--- config.mk ---
export PLATFORM = ihp-sg13g2
export DESIGN_NAME = seq_mul
export DESIGN_NICKNAME = d
export VERILOG_FILES = /design/src/rtl/seq_mul.sv
export SDC_FILE = /design/constraint.sdc
export NUM_CORES = 1
export LEC_CHECK = 0
export BUFFER_PORTS_ARGS = -buffer_cell sg13g2_buf_2
export CELL_PAD_IN_SITES_DETAIL_PLACEMENT = 0
export CELL_PAD_IN_SITES_GLOBAL_PLACEMENT = 1
export CORE_MARGIN = 20
export CORE_UTILIZATION = 49
export DETAILED_ROUTE_END_ITERATION = 10
export PLACE_DENSITY = 0.84
export SLEW_MARGIN = 15
export SYNTH_ARGS = -nofsm -noshare
export SYNTH_HDL_FRONTEND = slang
export SYNTH_SLANG_ARGS = --single-unit
--- constraint.sdc ---
create_clock -name clk -period 5.5 [get_ports clk]
set_input_delay 1.1 -clock clk [delete_from_list [all_inputs] [get_ports clk]]
set_output_delay 1.1 -clock clk [all_outputs]
set_load 0.02 [all_outputs]
--- src/rtl/seq_mul.sv ---
// Iterative shift-add multiplier: WIDTH iterations over operand magnitudes, sign fixed up
// in a final DONE cycle, optional accumulate into the held 2*WIDTH-bit result.
module seq_mul #(
    parameter  int unsigned WIDTH = 32,
    localparam int unsigned CNT_W = $clog2(WIDTH + 1)
) (
    input  logic               clk,
    input  logic               rst_n,
    input  logic               start,
    input  logic               is_signed,
    input  logic               acc,
    input  logic [WIDTH-1:0]   a,
    input  logic [WIDTH-1:0]   b,
    output logic               busy,
    output logic               mulfinish,
    output logic [2*WIDTH-1:0] y
);

    typedef enum logic [1:0] {
        S_IDLE,
        S_RUN,
        S_DONE
    } state_t;

    state_t r_state;
    state_t w_next;

    logic [2*WIDTH-1:0] r_mcand;
    logic [WIDTH-1:0]   r_mplier;
    logic [2*WIDTH-1:0] r_pp;
    logic [CNT_W-1:0]   r_cnt;
    logic               r_neg;
    logic               r_acc;
    logic [2*WIDTH-1:0] r_y;
    logic               r_busy;
    logic               r_fin;

    logic               w_accept;
    logic               w_last;
    logic [WIDTH-1:0]   w_mag_a;
    logic [WIDTH-1:0]   w_mag_b;
    logic [2*WIDTH-1:0] w_pp_step;
    logic [2*WIDTH-1:0] w_prod;
    logic [2*WIDTH-1:0] w_y_next;
    logic               w_busy_next;
    logic               w_fin_next;

    assign w_accept = (r_state == S_IDLE) && start;
    assign w_last   = (r_cnt == CNT_W'(WIDTH - 1));

    always_ff @(posedge clk or negedge rst_n) begin
        if (!rst_n) begin
            r_state <= S_IDLE;
        end else begin
            r_state <= w_next;
        end
    end

    always_comb begin
        w_next = r_state;
        unique case (r_state)
            S_IDLE:  if (start)  w_next = S_RUN;
            S_RUN:   if (w_last) w_next = S_DONE;
            S_DONE:  w_next = S_IDLE;
            default: w_next = S_IDLE;
        endcase
    end

    // busy/mulfinish are registered from the next state so start never reaches them combinationally
    always_comb begin
        w_busy_next = (w_next != S_IDLE);
        w_fin_next  = (r_state == S_DONE);
    end

    always_ff @(posedge clk or negedge rst_n) begin
        if (!rst_n) begin
            r_busy <= 1'b0;
            r_fin  <= 1'b0;
        end else begin
            r_busy <= w_busy_next;
            r_fin  <= w_fin_next;
        end
    end

    // Most-negative operand negates to 2^(WIDTH-1), which is still exact when read unsigned
    always_comb begin
        w_mag_a   = (is_signed && a[WIDTH-1]) ? (~a + 1'b1) : a;
        w_mag_b   = (is_signed && b[WIDTH-1]) ? (~b + 1'b1) : b;
        w_pp_step = r_mplier[0] ? (r_pp + r_mcand) : r_pp;
        w_prod    = r_neg ? (~r_pp + 1'b1) : r_pp;
        w_y_next  = r_acc ? (r_y + w_prod) : w_prod;
    end

    always_ff @(posedge clk or negedge rst_n) begin
        if (!rst_n) begin
            r_mcand  <= '0;
            r_mplier <= '0;
            r_pp     <= '0;
            r_cnt    <= '0;
            r_neg    <= 1'b0;
            r_acc    <= 1'b0;
            r_y      <= '0;
        end else begin
            unique case (r_state)
                S_IDLE: begin
                    if (w_accept) begin
                        r_mcand  <= {{WIDTH{1'b0}}, w_mag_a};
                        r_mplier <= w_mag_b;
                        r_pp     <= '0;
                        r_cnt    <= '0;
                        r_neg    <= is_signed & (a[WIDTH-1] ^ b[WIDTH-1]);
                        r_acc    <= acc;
                    end
                end
                S_RUN: begin
                    r_pp     <= w_pp_step;
                    r_mcand  <= r_mcand << 1;
                    r_mplier <= r_mplier >> 1;
                    r_cnt    <= r_cnt + CNT_W'(1);
                end
                S_DONE: begin
                    r_y <= w_y_next;
                end
                default: ;
            endcase
        end
    end

    assign busy      = r_busy;
    assign mulfinish = r_fin;
    assign y         = r_y;

endmodule

==> summary.md, run 1 <==
| Metric | Value |
|---|---|
| Status | finished, final reports clean |
| Main combinational cell family by area after synthesis | compound AO/OA/AOI/OAI gates |
| CTS clock-pin slew for the worst setup and hold paths | 0.03 ns |
| Fin. Hold Viols | 0 |
| CP Launch Type | register |
| Leading area contributor after synthesis | dfrbpq_1 |
| TritonCTS buffer count | 39 |
| Clock Skew | 0.00854 ns |
| Die extent in x | 332 um |
| # port buffers | 134 |
| Area contributors post-synth | dfrbpq_1 28%, o21ai_1 9.9%, buf_1 6.4% |
| Max-fanout violation count | 0 |
| CTS sink count | between 200 and 250 |
| Synth Warn # | 1 |
| Post-layout min period | 5.19 ns |
| CTS resizes | 0 |
| Pin count of the biggest net entering global routing | 9 |
| Layout Nets | 3505 |
| Setup Buffers After CTS | 0 |
| Core Rows | between 70 and 80 |
| Synth Register Bits | about 240 |
| Die area | 0.110 mm^2 |
| Crit Path Max Fanout | 8 |
| Synth Area per Inst | 12.3 um^2 |
| Pins over their slew limit | 0 |
| Post-DP HPWL | just under 80 mm |
| Crit path top cell by count | o21ai_1 |
| Placeable Area | 0.0838 mm^2 |
| Vias in the first global route | 22800 |
| Seq/Total Area, Yosys | 27.6% |
| Total track usage | 10.9% |
| Highest Clock Rate | ~0.19 GHz |
| Drt total wl | 94.7 mm |
| Layout area overhead | 4.39% |
| DR pass1 iterations | 5 |
| Initial DRC Count | 1523 |
| Worst slew margin | 75.1% |
| Critical path arrival | between 5 and 6 ns |
| H-tree depth | 3 |
| WL/cell | 27.6 um |
| Compound-Gate Fraction of Synth Area | 24.2% |
| WP data required | about 5.6 ns |
| Clk Tree Root Cell | buf_16 |
| Cells after Synth | 3396 |
| Clock Latency Late Sink | 0.27 ns |
| Peak VDD IR | 5.11 mV |
| DR vias/cell | 6.81 |
| CP endpoint kind | register |
| Pre-CTS WS | 0.452 ns |
| Post-route cell area | 0.0437 mm^2 |
| # hold bufs at CTS | 0 |
| ANT cells | 0 |
| Via count | between 20000 and 25000 |
| Area share of the largest cell type after synthesis | 27.6% |
| Share of layout cells above drive strength 1 | under 10% |
| Critical Path Max Stage Delay | 0.32 ns |
| Final global-route overflow total | 0 |
| R2R Setup Slk | approximately 0.31 ns |
| Leakage dissipation | roughly 2700 nW |
| Die height | 332 um |
| Crit path kind | reg -> reg |
| Slew @ Worst Pin | 0.624 ns |
| Post-synthesis xor/xnor area fraction | 8.50% |
| Multiplexer area fraction after synthesis | 4.56% |
| # DRC | 0 |
| Syn nets | 3465 |
| Worst hold path class | reg -> reg |
| Synth cell types | 34 |
| Pwr dens | 226 mW/mm^2 |
| Worst setup margin | roughly 0.31 ns |
| # setup viols final | 0 |
| Mapped cell area | around 0.042 mm^2 |
| Final ANT Viol Nets | 0 |
| Initial Util | 49.9% |
| RePlAce Congestion | 0.533 |
| Ports | 135 |
| Placed Area | 0.0418 mm^2 |
| Max_cap viols | 0 |
| Simple-gate share of the synthesized area | between 20% and 30% |
| N_taps | 0 |
| Initial antenna violation count | 0 |
| Tcrit/Tclk final | 94.3% |
| Max clock buf depth | 3 |
| CTS tree | done |
| CP max-delay cell | a221oi_1 |
| First-pass GRT wire length | 148 mm |
[metal layers]
layer / vias to the layer above / wire, um / track usage [%]
Metal1: 11900 / - / -
Metal2: 10700 / 42700 / 23.6
Metal3: 754 / 47400 / 19.7
Metal4: 14 / 4560 / 0.497
Metal5: - / 120 / 0
[power breakdown]
| part | switching, mW | total [mW] | internal, mW |
|---|---|---|---|
| Combinational | 3.07 | 4.85 | 1.77 |
| Sequential | 0.401 | 3.39 | 2.99 |
| Clock | 0.550 | 1.64 | 1.09 |
| Total | 4.03 | 9.88 | 5.85 |
[layout by cell type (no fill, tap or decap)]
cell type and instances:
a21o_1 63, a21oi_1 210, a21oi_2 2, a221oi_1 70, a22oi_1 209, and2_1 59
and3_1 17, and3_2 3, and4_1 13, buf_1 295, buf_16 41, buf_2 140
dfrbpq_1 236, inv_1 217, inv_4 1, mux2_1 101, mux4_1 2, nand2_1 279
nand2b_1 70, nand3_1 97, nand3b_1 13, nand4_1 33, nor2_1 295, nor2b_1 18
nor3_1 89, nor3_2 6, nor4_1 38, nor4_2 5, o21ai_1 455, or2_1 56
or3_1 49, or4_1 10, xnor2_1 169, xor2_1 76
[metrics by stage]
| step | power (mW) | setup TNS, ns | hold WS, ns | util (%) | instances |
|---|---|---|---|---|---|
| finish | 9.88 | 0 | 0.280 | 52.1 | 3437 |
| floorplan | 7.16 | 0 | 0.252 | - | 3396 |
| global placement | 7.92 | 0 | 0.264 | 49.8 | 3390 |
| CTS | 9.77 | 0 | 0.283 | 52.1 | 3432 |
| detailed placement | 8.11 | 0 | 0.273 | 49.8 | 3390 |
| global route | 10.5 | -0.0370 | 0.309 | 52.1 | 3437 |
[synth_stat cells]
| cell type | instances |
|---|---|
| or3_1 | 49 |
| nor2b_1 | 18 |
| nand4_1 | 33 |
| nor2_1 | 295 |
| o21ai_1 | 455 |
| nand2_1 | 279 |
| buf_2 | 38 |
| a221oi_1 | 70 |
| or4_1 | 10 |
| nor4_2 | 5 |
| and4_1 | 13 |
| a21oi_2 | 2 |
| mux2_1 | 101 |
| nor3_1 | 89 |
| or2_1 | 56 |
| and3_2 | 3 |
| a22oi_1 | 209 |
| nor4_1 | 38 |
| dfrbpq_1 | 236 |
| a21oi_1 | 210 |
| and2_1 | 59 |
| buf_8 | 1 |
| nand3_1 | 97 |
| inv_1 | 217 |
| nand3b_1 | 13 |
| xor2_1 | 76 |
| nand2b_1 | 70 |
| xnor2_1 | 169 |
| buf_1 | 370 |
| buf_4 | 27 |
| mux4_1 | 2 |
| a21o_1 | 63 |
| nor3_2 | 6 |
| and3_1 | 17 |
[critical path, delay by kind of cell, from the launching register on]
family                 cells  cell delay, ns
AO/OA/AOI/OAI             20            3.28
buffers and inverters      4            0.71
flip-flops                 1            0.29
multiplexers               1            0.13
AND/OR/NAND/NOR            4            0.62
[layout make-up]
type                            instances  area, um^2
Clock buffer                           41        1860
Clock inverter                          1        10.9
Fill cell                            4982       40100
Inverter                              217        1180
Multi-Input combinational cell       2507       25700
Sequential cell                       236       11600
Timing Repair Buffer                  435        3410
[state kept, by name, indices dropped and copies added (netlist names)]
signal,cells
r_neg,1
r_mcand,64
mulfinish,1
r_mplier,32
r_acc,1
y,64
r_pp,64
r_state,2
r_cnt,6
busy,1
[path summary, 6_finish.rpt]
kind                                 startpoint                      end  cells after the start
max in group asynchronous                 rst_n     r_pp[47]$_DFFE_PN0P_                      6
min in group asynchronous                 rst_n  r_mcand[55]$_DFFE_PN0P_                      2
max                           r_neg$_DFFE_PN0P_        y[63]$_DFFE_PN0P_                     29
max reg2reg                   r_neg$_DFFE_PN0P_        y[63]$_DFFE_PN0P_                     29
min                        r_cnt[5]$_DFFE_PN0P_     r_state[1]$_DFF_PN0_                      1
min reg2reg                r_cnt[5]$_DFFE_PN0P_     r_state[1]$_DFF_PN0_                      1
[cell families after synthesis]
group,after synthesis
flip-flops,236
XOR/XNOR,245
AND/OR/NAND/NOR,1150
multiplexers,103
buffers and inverters,653
AO/OA/AOI/OAI,1009
Power figures use the tool's default switching activity.
==> run 2: changes to the inputs <==
Settings changed: SETUP_SLACK_MARGIN from default to 0.4, SKIP_CTS_REPAIR_TIMING from default to 1.
==> summary.md, run 2 (synthesis gave the netlist of run 1 again) <==
| Metric | Value |
|---|---|
| Min-Delay Endpoint | r_state[1]$_DFF_PN0_ |
| Final Util | 52.7% (+0.63 points) |
| Pin count of the biggest net entering global routing | 9 (unchanged) |
| CP Launch Type | register |
| CTS sink count | 236 (unchanged) |
| Worst hold path class | reg -> reg |
| Die area | 0.110 mm^2 (unchanged) |
| Leakage dissipation | 2670 nW (-1.1%) |
| R2R Setup Slk | 0.57 ns (+0.25 ns) |
| Die extent in x | 332 um (unchanged) |
| Setup_tns | 0 ns (unchanged) |
| Ports | 135 (unchanged) |
| Final ANT Viol Nets | 0 (unchanged) |
| GR Util Metal2 | 23.6% (unchanged) |
| # setup viols final | 0 (unchanged) |
| RR Endpoint | y[63]$_DFFE_PN0P_ |
| Crit path top cell by count | o21ai_1 |
| Initial DRC Count | 1566 (+2.8%) |
| Initial antenna violation count | 0 (unchanged) |
| WL/cell | 27.3 um (-0.86%) |
| Vias in the first global route | 22800 (unchanged) |
| Fin. Hold Viols | 0 (unchanged) |
| Worst hold path depth | 1 (unchanged) |
| Pins over their slew limit | 0 (unchanged) |
| Layout Nets | 3559 (+1.5%) |
| Max clock buf depth | 3 (unchanged) |
| First-pass GRT wire length | 148 mm (unchanged) |
| Clock Latency Late Sink | 0.27 ns (about the same) |
| ANT cells | 0 (unchanged) |
| CP max-delay cell | a221oi_1 |
| # port buffers | 134 (unchanged) |
| Highest Clock Rate | 0.203 GHz (+5.1%) |
| N_taps | 0 (unchanged) |
| Core Rows | 76 (unchanged) |
| CTS tree | done |
| Max_cap viols | 0 (unchanged) |
| Layout area overhead | 5.65% |
| Clock Skew | 0.00907 ns (+0.000530 ns) |
| Initial Util | 49.9% (unchanged) |
| Final global-route overflow total | 0 (unchanged) |
| DR vias/cell | 6.78 (-0.37%) |
| WHS | 0.281 ns (+0.000612 ns) |
| Most common cell after layout, fill and taps aside | o21ai_1 |
| RePlAce Congestion | 0.533 (unchanged) |
| Placed cells | 3390 (unchanged) |
| TritonCTS buffer count | 39 (unchanged) |
| Worst reg-to-reg path cell count | 29 (unchanged) |
| Metal4 wire length | 4.44 mm (-2.6%) |
| Worst setup margin | 0.567 ns (+0.252 ns) |
| Post-layout min period | 4.93 ns (-0.252 ns) |
| Tcrit/Tclk final | 89.7% (-4.6 points) |
| Peak VDD IR | 5.12 mV (+0.26%) |
| Pre-CTS WS | 0.452 ns (unchanged) |
| DR pass1 iterations | 5 (unchanged) |
| CTS clock-pin slew for the worst setup and hold paths | 0.03 ns (about the same) |
| Pwr dens | 226 mW/mm^2 (+0.13%) |
| Most frequent cells in the layout | 455 x o21ai_1, 330 x buf_1, 293 x nor2_1 |
| Slew @ Worst Pin | 0.688 ns (+0.0641 ns) |
| Critical Path Max Stage Delay | 0.32 ns (about the same) |
| Routed wl Metal3 | 47.6 mm (+0.46%) |
| Final non-filler cell total | 3491 (+1.6%) |
| Busiest grt layer | Metal2 |
| Share of layout cells above drive strength 1 | 6.59% (+0.83 points) |
| Post-DP HPWL | 76.9 mm (unchanged) |
| DRT Metal2 WL | 43.3 mm (+1.4%) |
| Routing usage on Metal3 | 19.7% (unchanged) |
| Post-route cell area | 0.0442 mm^2 (+1.2%) |
| Crit Path Max Fanout | 8 (unchanged) |
| Power, Total | 10.0 mW (+1.3%) |
| CP endpoint kind | register |
| Critical path arrival | 5.08 ns (-0.25 ns) |
| Clk Tree Root Cell | buf_16 |
| Hold path startpoint | r_cnt[5]$_DFFE_PN0P_ |
| Placed Area | 0.0418 mm^2 (unchanged) |
| H-tree depth | 3 (unchanged) |
| Placeable Area | 0.0838 mm^2 (unchanged) |
| GR Util Metal4 | 0.497% (unchanged) |
| RSZ-0062 raised after global routing | false |
| Max-fanout violation count | 0 (unchanged) |
| Via count | 23700 (+1.2%) |
| Die height | 332 um (unchanged) |
| CP Launch Point | r_neg$_DFFE_PN0P_ |
| Status | finished, final reports clean |
| Total track usage | 10.9% (unchanged) |
| Reg-to-Reg Start | r_neg$_DFFE_PN0P_ |
| WP data required | 5.64 ns (about the same) |
| Drt total wl | 95.4 mm (+0.69%) |
| Worst slew margin | 72.6% (-2.6 points) |
| # DRC | 0 (unchanged) |
| Crit path kind | reg -> reg |
## run 2: final cells by class
cell class                 instances  area [um^2]
clock buffer                      41         1860
clock inverter                     1         10.9
fill                            4975        39600
inverter                         217         1180
multi-input combinational       2507        25700
sequential                       236        11600
timing repair buffer             489         3870
## run 2: report_power, final
part           internal [mW]  switching, mW  total, mW
sequential              2.99          0.405       3.40
combinational           1.86           3.11       4.97
clock                   1.09          0.553       1.64
## run 2: metal layers
layer / up-vias / share of wire, %
Metal5: - / 0.064
Metal4: 14 / 4.7
Metal3: 789 / 50
Metal2: 10900 / 45
Metal1: 12000 / -
## run 2: critical path, delay by kind of cell, from the launching register on
| family | cells | cell delay (ns) |
|---|---|---|
| DFF | 1 | 0.25 |
| AOI/OAI and AO/OA | 20 | 3.10 |
| buffers and inverters | 4 | 0.66 |
| and+or+nand+nor | 4 | 0.66 |
| muxes | 1 | 0.13 |
## run 2: how the worst max path moves through the flow
stage / endpoint / slack [ns]
floorplan: y[63]$_DFFE_PN0P_ / 1.41
global placement: y[63]$_DFFE_PN0P_ / 0.65
detailed placement: y[63]$_DFFE_PN0P_ / 0.45
CTS: y[63]$_DFFE_PN0P_ / 0.42
global route: y[63]$_DFFE_PN0P_ / 0.28
finish: y[63]$_DFFE_PN0P_ / 0.57
==> run 3: changes to the inputs <==
Settings changed: CTS_BUF_LIST from default to sg13g2_buf_4, GPL_TIMING_DRIVEN from default to 0.
==> summary.md, run 3 (synthesis gave the netlist of run 1 again) <==
| Metric | Value |
|---|---|
| Total track usage | 13.7% (+2.9 points) |
| Final ANT Viol Nets | 0 (unchanged) |
| Ports | 135 (unchanged) |
| Share of layout cells above drive strength 1 | 9.71% (+3.1 points) |
| Layout Nets | 3967 (+11%) |
| Worst hold path class | reg -> reg |
| Routed wl Metal3 | 57.2 mm (+20%) |
| Initial antenna violation count | 0 (unchanged) |
| CP max-delay cell | a221oi_1 |
| CP endpoint kind | register |
| ANT cells | 0 (unchanged) |
| Metal4 wire length | 9.77 mm (+120%) |
| Pwr dens | 221 mW/mm^2 (-2.3%) |
| RSZ-0062 raised after global routing | true |
| CP Launch Type | register |
| Final global-route overflow total | 0 (unchanged) |
| Max_cap viols | 0 (unchanged) |
| Max-fanout violation count | 0 (unchanged) |
| Power, Total | 10.5 mW (+4.5%) |
| WP data required | 5.82 ns (+0.18 ns) |
| First-pass GRT wire length | 177 mm (+19%) |
| Die height | 332 um (unchanged) |
| N_taps | 0 (unchanged) |
| CTS tree | done |
| Post-DP HPWL | 98.1 mm (+28%) |
| Layout area overhead | 13.0% |
| Worst slew margin | 72.3% (-0.26 points) |
| Final non-filler cell total | 3933 (+13%) |
| Max clock buf depth | 3 (unchanged) |
| Critical path arrival | 5.32 ns (+0.24 ns) |
| Highest Clock Rate | 0.200 GHz (-1.3%) |
| Clk Tree Root Cell | buf_4 |
| Final Util | 56.4% (+3.6 points) |
| Top Metal Used | Metal5 |
| WL/cell | 30.8 um (+13%) |
| Pins over their slew limit | 0 (unchanged) |
| DR pass1 iterations | 7 (+2) |
| Peak VDD IR | 12.1 mV (+140%) |
| Pin count of the biggest net entering global routing | 9 (unchanged) |
| CTS sink count | 236 (unchanged) |
| Placeable Area | 0.0838 mm^2 (unchanged) |
| TritonCTS buffer count | 55 (+41%) |
| Fin. Hold Viols | 0 (unchanged) |
| # setup viols final | 0 (unchanged) |
| DR vias/cell | 6.70 (-1.2%) |
| CTS clock-pin slew for the worst setup and hold paths | 0.05 ns (+0.02 ns) |
| Initial DRC Count | 1898 (+21%) |
| Crit path kind | reg -> reg |
| Leakage dissipation | 2490 nW (-6.6%) |
| H-tree depth | 3 (unchanged) |
| Worst setup margin | 0.501 ns (-0.0659 ns) |
| Placed cells | 3758 (+11%) |
| Post-layout min period | 5.00 ns (+0.0659 ns) |
| Initial Util | 49.9% (unchanged) |
| Slew @ Worst Pin | 0.695 ns (+0.00652 ns) |
| Critical path buffer and inverter count | 17 (+13) |
| Clock Skew | 0.0492 ns (+0.0401 ns) |
| Core Rows | 76 (unchanged) |
| Top delay family on crit path | buffers and inverters |
| Vias in the first global route | 24600 (+7.5%) |
| Pre-CTS WS | -1.43 ns (-1.89 ns) |
| Die extent in x | 332 um (unchanged) |
| R2R Setup Slk | 0.50 ns (-0.07 ns) |
| WHS | 0.292 ns (+0.0113 ns) |
| DRT Metal2 WL | 53.6 mm (+24%) |
| Via count | 26400 (+11%) |
| RePlAce Congestion | 0.532 (-0.23%) |
| Tcrit/Tclk final | 90.9% (+1.2 points) |
| # port buffers | 133 (-0.75%) |
| Crit Path Max Fanout | 8 (unchanged) |
| Drt total wl | 121 mm (+27%) |
| Status | finished, final reports clean |
| Critical Path Max Stage Delay | 0.27 ns (-0.05 ns) |
| Most common cell after layout, fill and taps aside | buf_1 |
| # DRC | 0 (unchanged) |
| Die area | 0.110 mm^2 (unchanged) |
| Crit path top cell by count | buf_8 |
| Clock Latency Late Sink | 0.48 ns (+0.21 ns) |
| Most frequent cells in the layout | 619 x buf_1, 455 x o21ai_1, 291 x nor2_1 |
## run 3: changes by cell type in the layout (fill, tap and decap cells not counted), sizes merged
cell	previous run	this run
buf	530	938
inv	218	252
## run 3: path summary, 6_finish.rpt
| kind | end | depth (start not counted) | from |
|---|---|---|---|
| max | y[62]$_DFFE_PN0P_ | 41 | r_neg$_DFFE_PN0P_ |
| min | r_state[1]$_DFF_PN0_ | 1 | r_cnt[5]$_DFFE_PN0P_ |
| max reg2reg | y[62]$_DFFE_PN0P_ | 41 | r_neg$_DFFE_PN0P_ |
| min reg2reg | r_state[1]$_DFF_PN0_ | 1 | r_cnt[5]$_DFFE_PN0P_ |
| max in group asynchronous | y[12]$_DFFE_PN0P_ | 5 | rst_n |
| min in group asynchronous | y[13]$_DFFE_PN0P_ | 3 | rst_n |
## run 3: routing by layer
metal,track usage (%),up-vias
Metal1,-,12900
Metal2,30.7,12200
Metal3,23.6,1262
Metal4,1.21,46
Metal5,0.175,-
## run 3: area by class of cell
| cell class | instances | area (um^2) |
|---|---|---|
| clock inverter | 35 | 229 |
| clock buffer | 57 | 827 |
| inverter | 217 | 1180 |
| fill | 4896 | 36600 |
| sequential | 236 | 11600 |
| buffer | 436 | 3680 |
| multi-input combinational | 2507 | 25900 |
| timing repair buffer | 445 | 3920 |
## run 3: stage by stage
step	setup TNS, ns	instance area, um^2
CTS	-9.15	45800
finish	0	47300
global route	0	47300
detailed placement	-8.62	44700
global placement	0	43100
floorplan	0	41900
## run 3: report_power, final
group,internal (mW),switching [mW]
Combinational,2.46,4.00
Sequential,2.97,0.0921
Clock,0.408,0.515
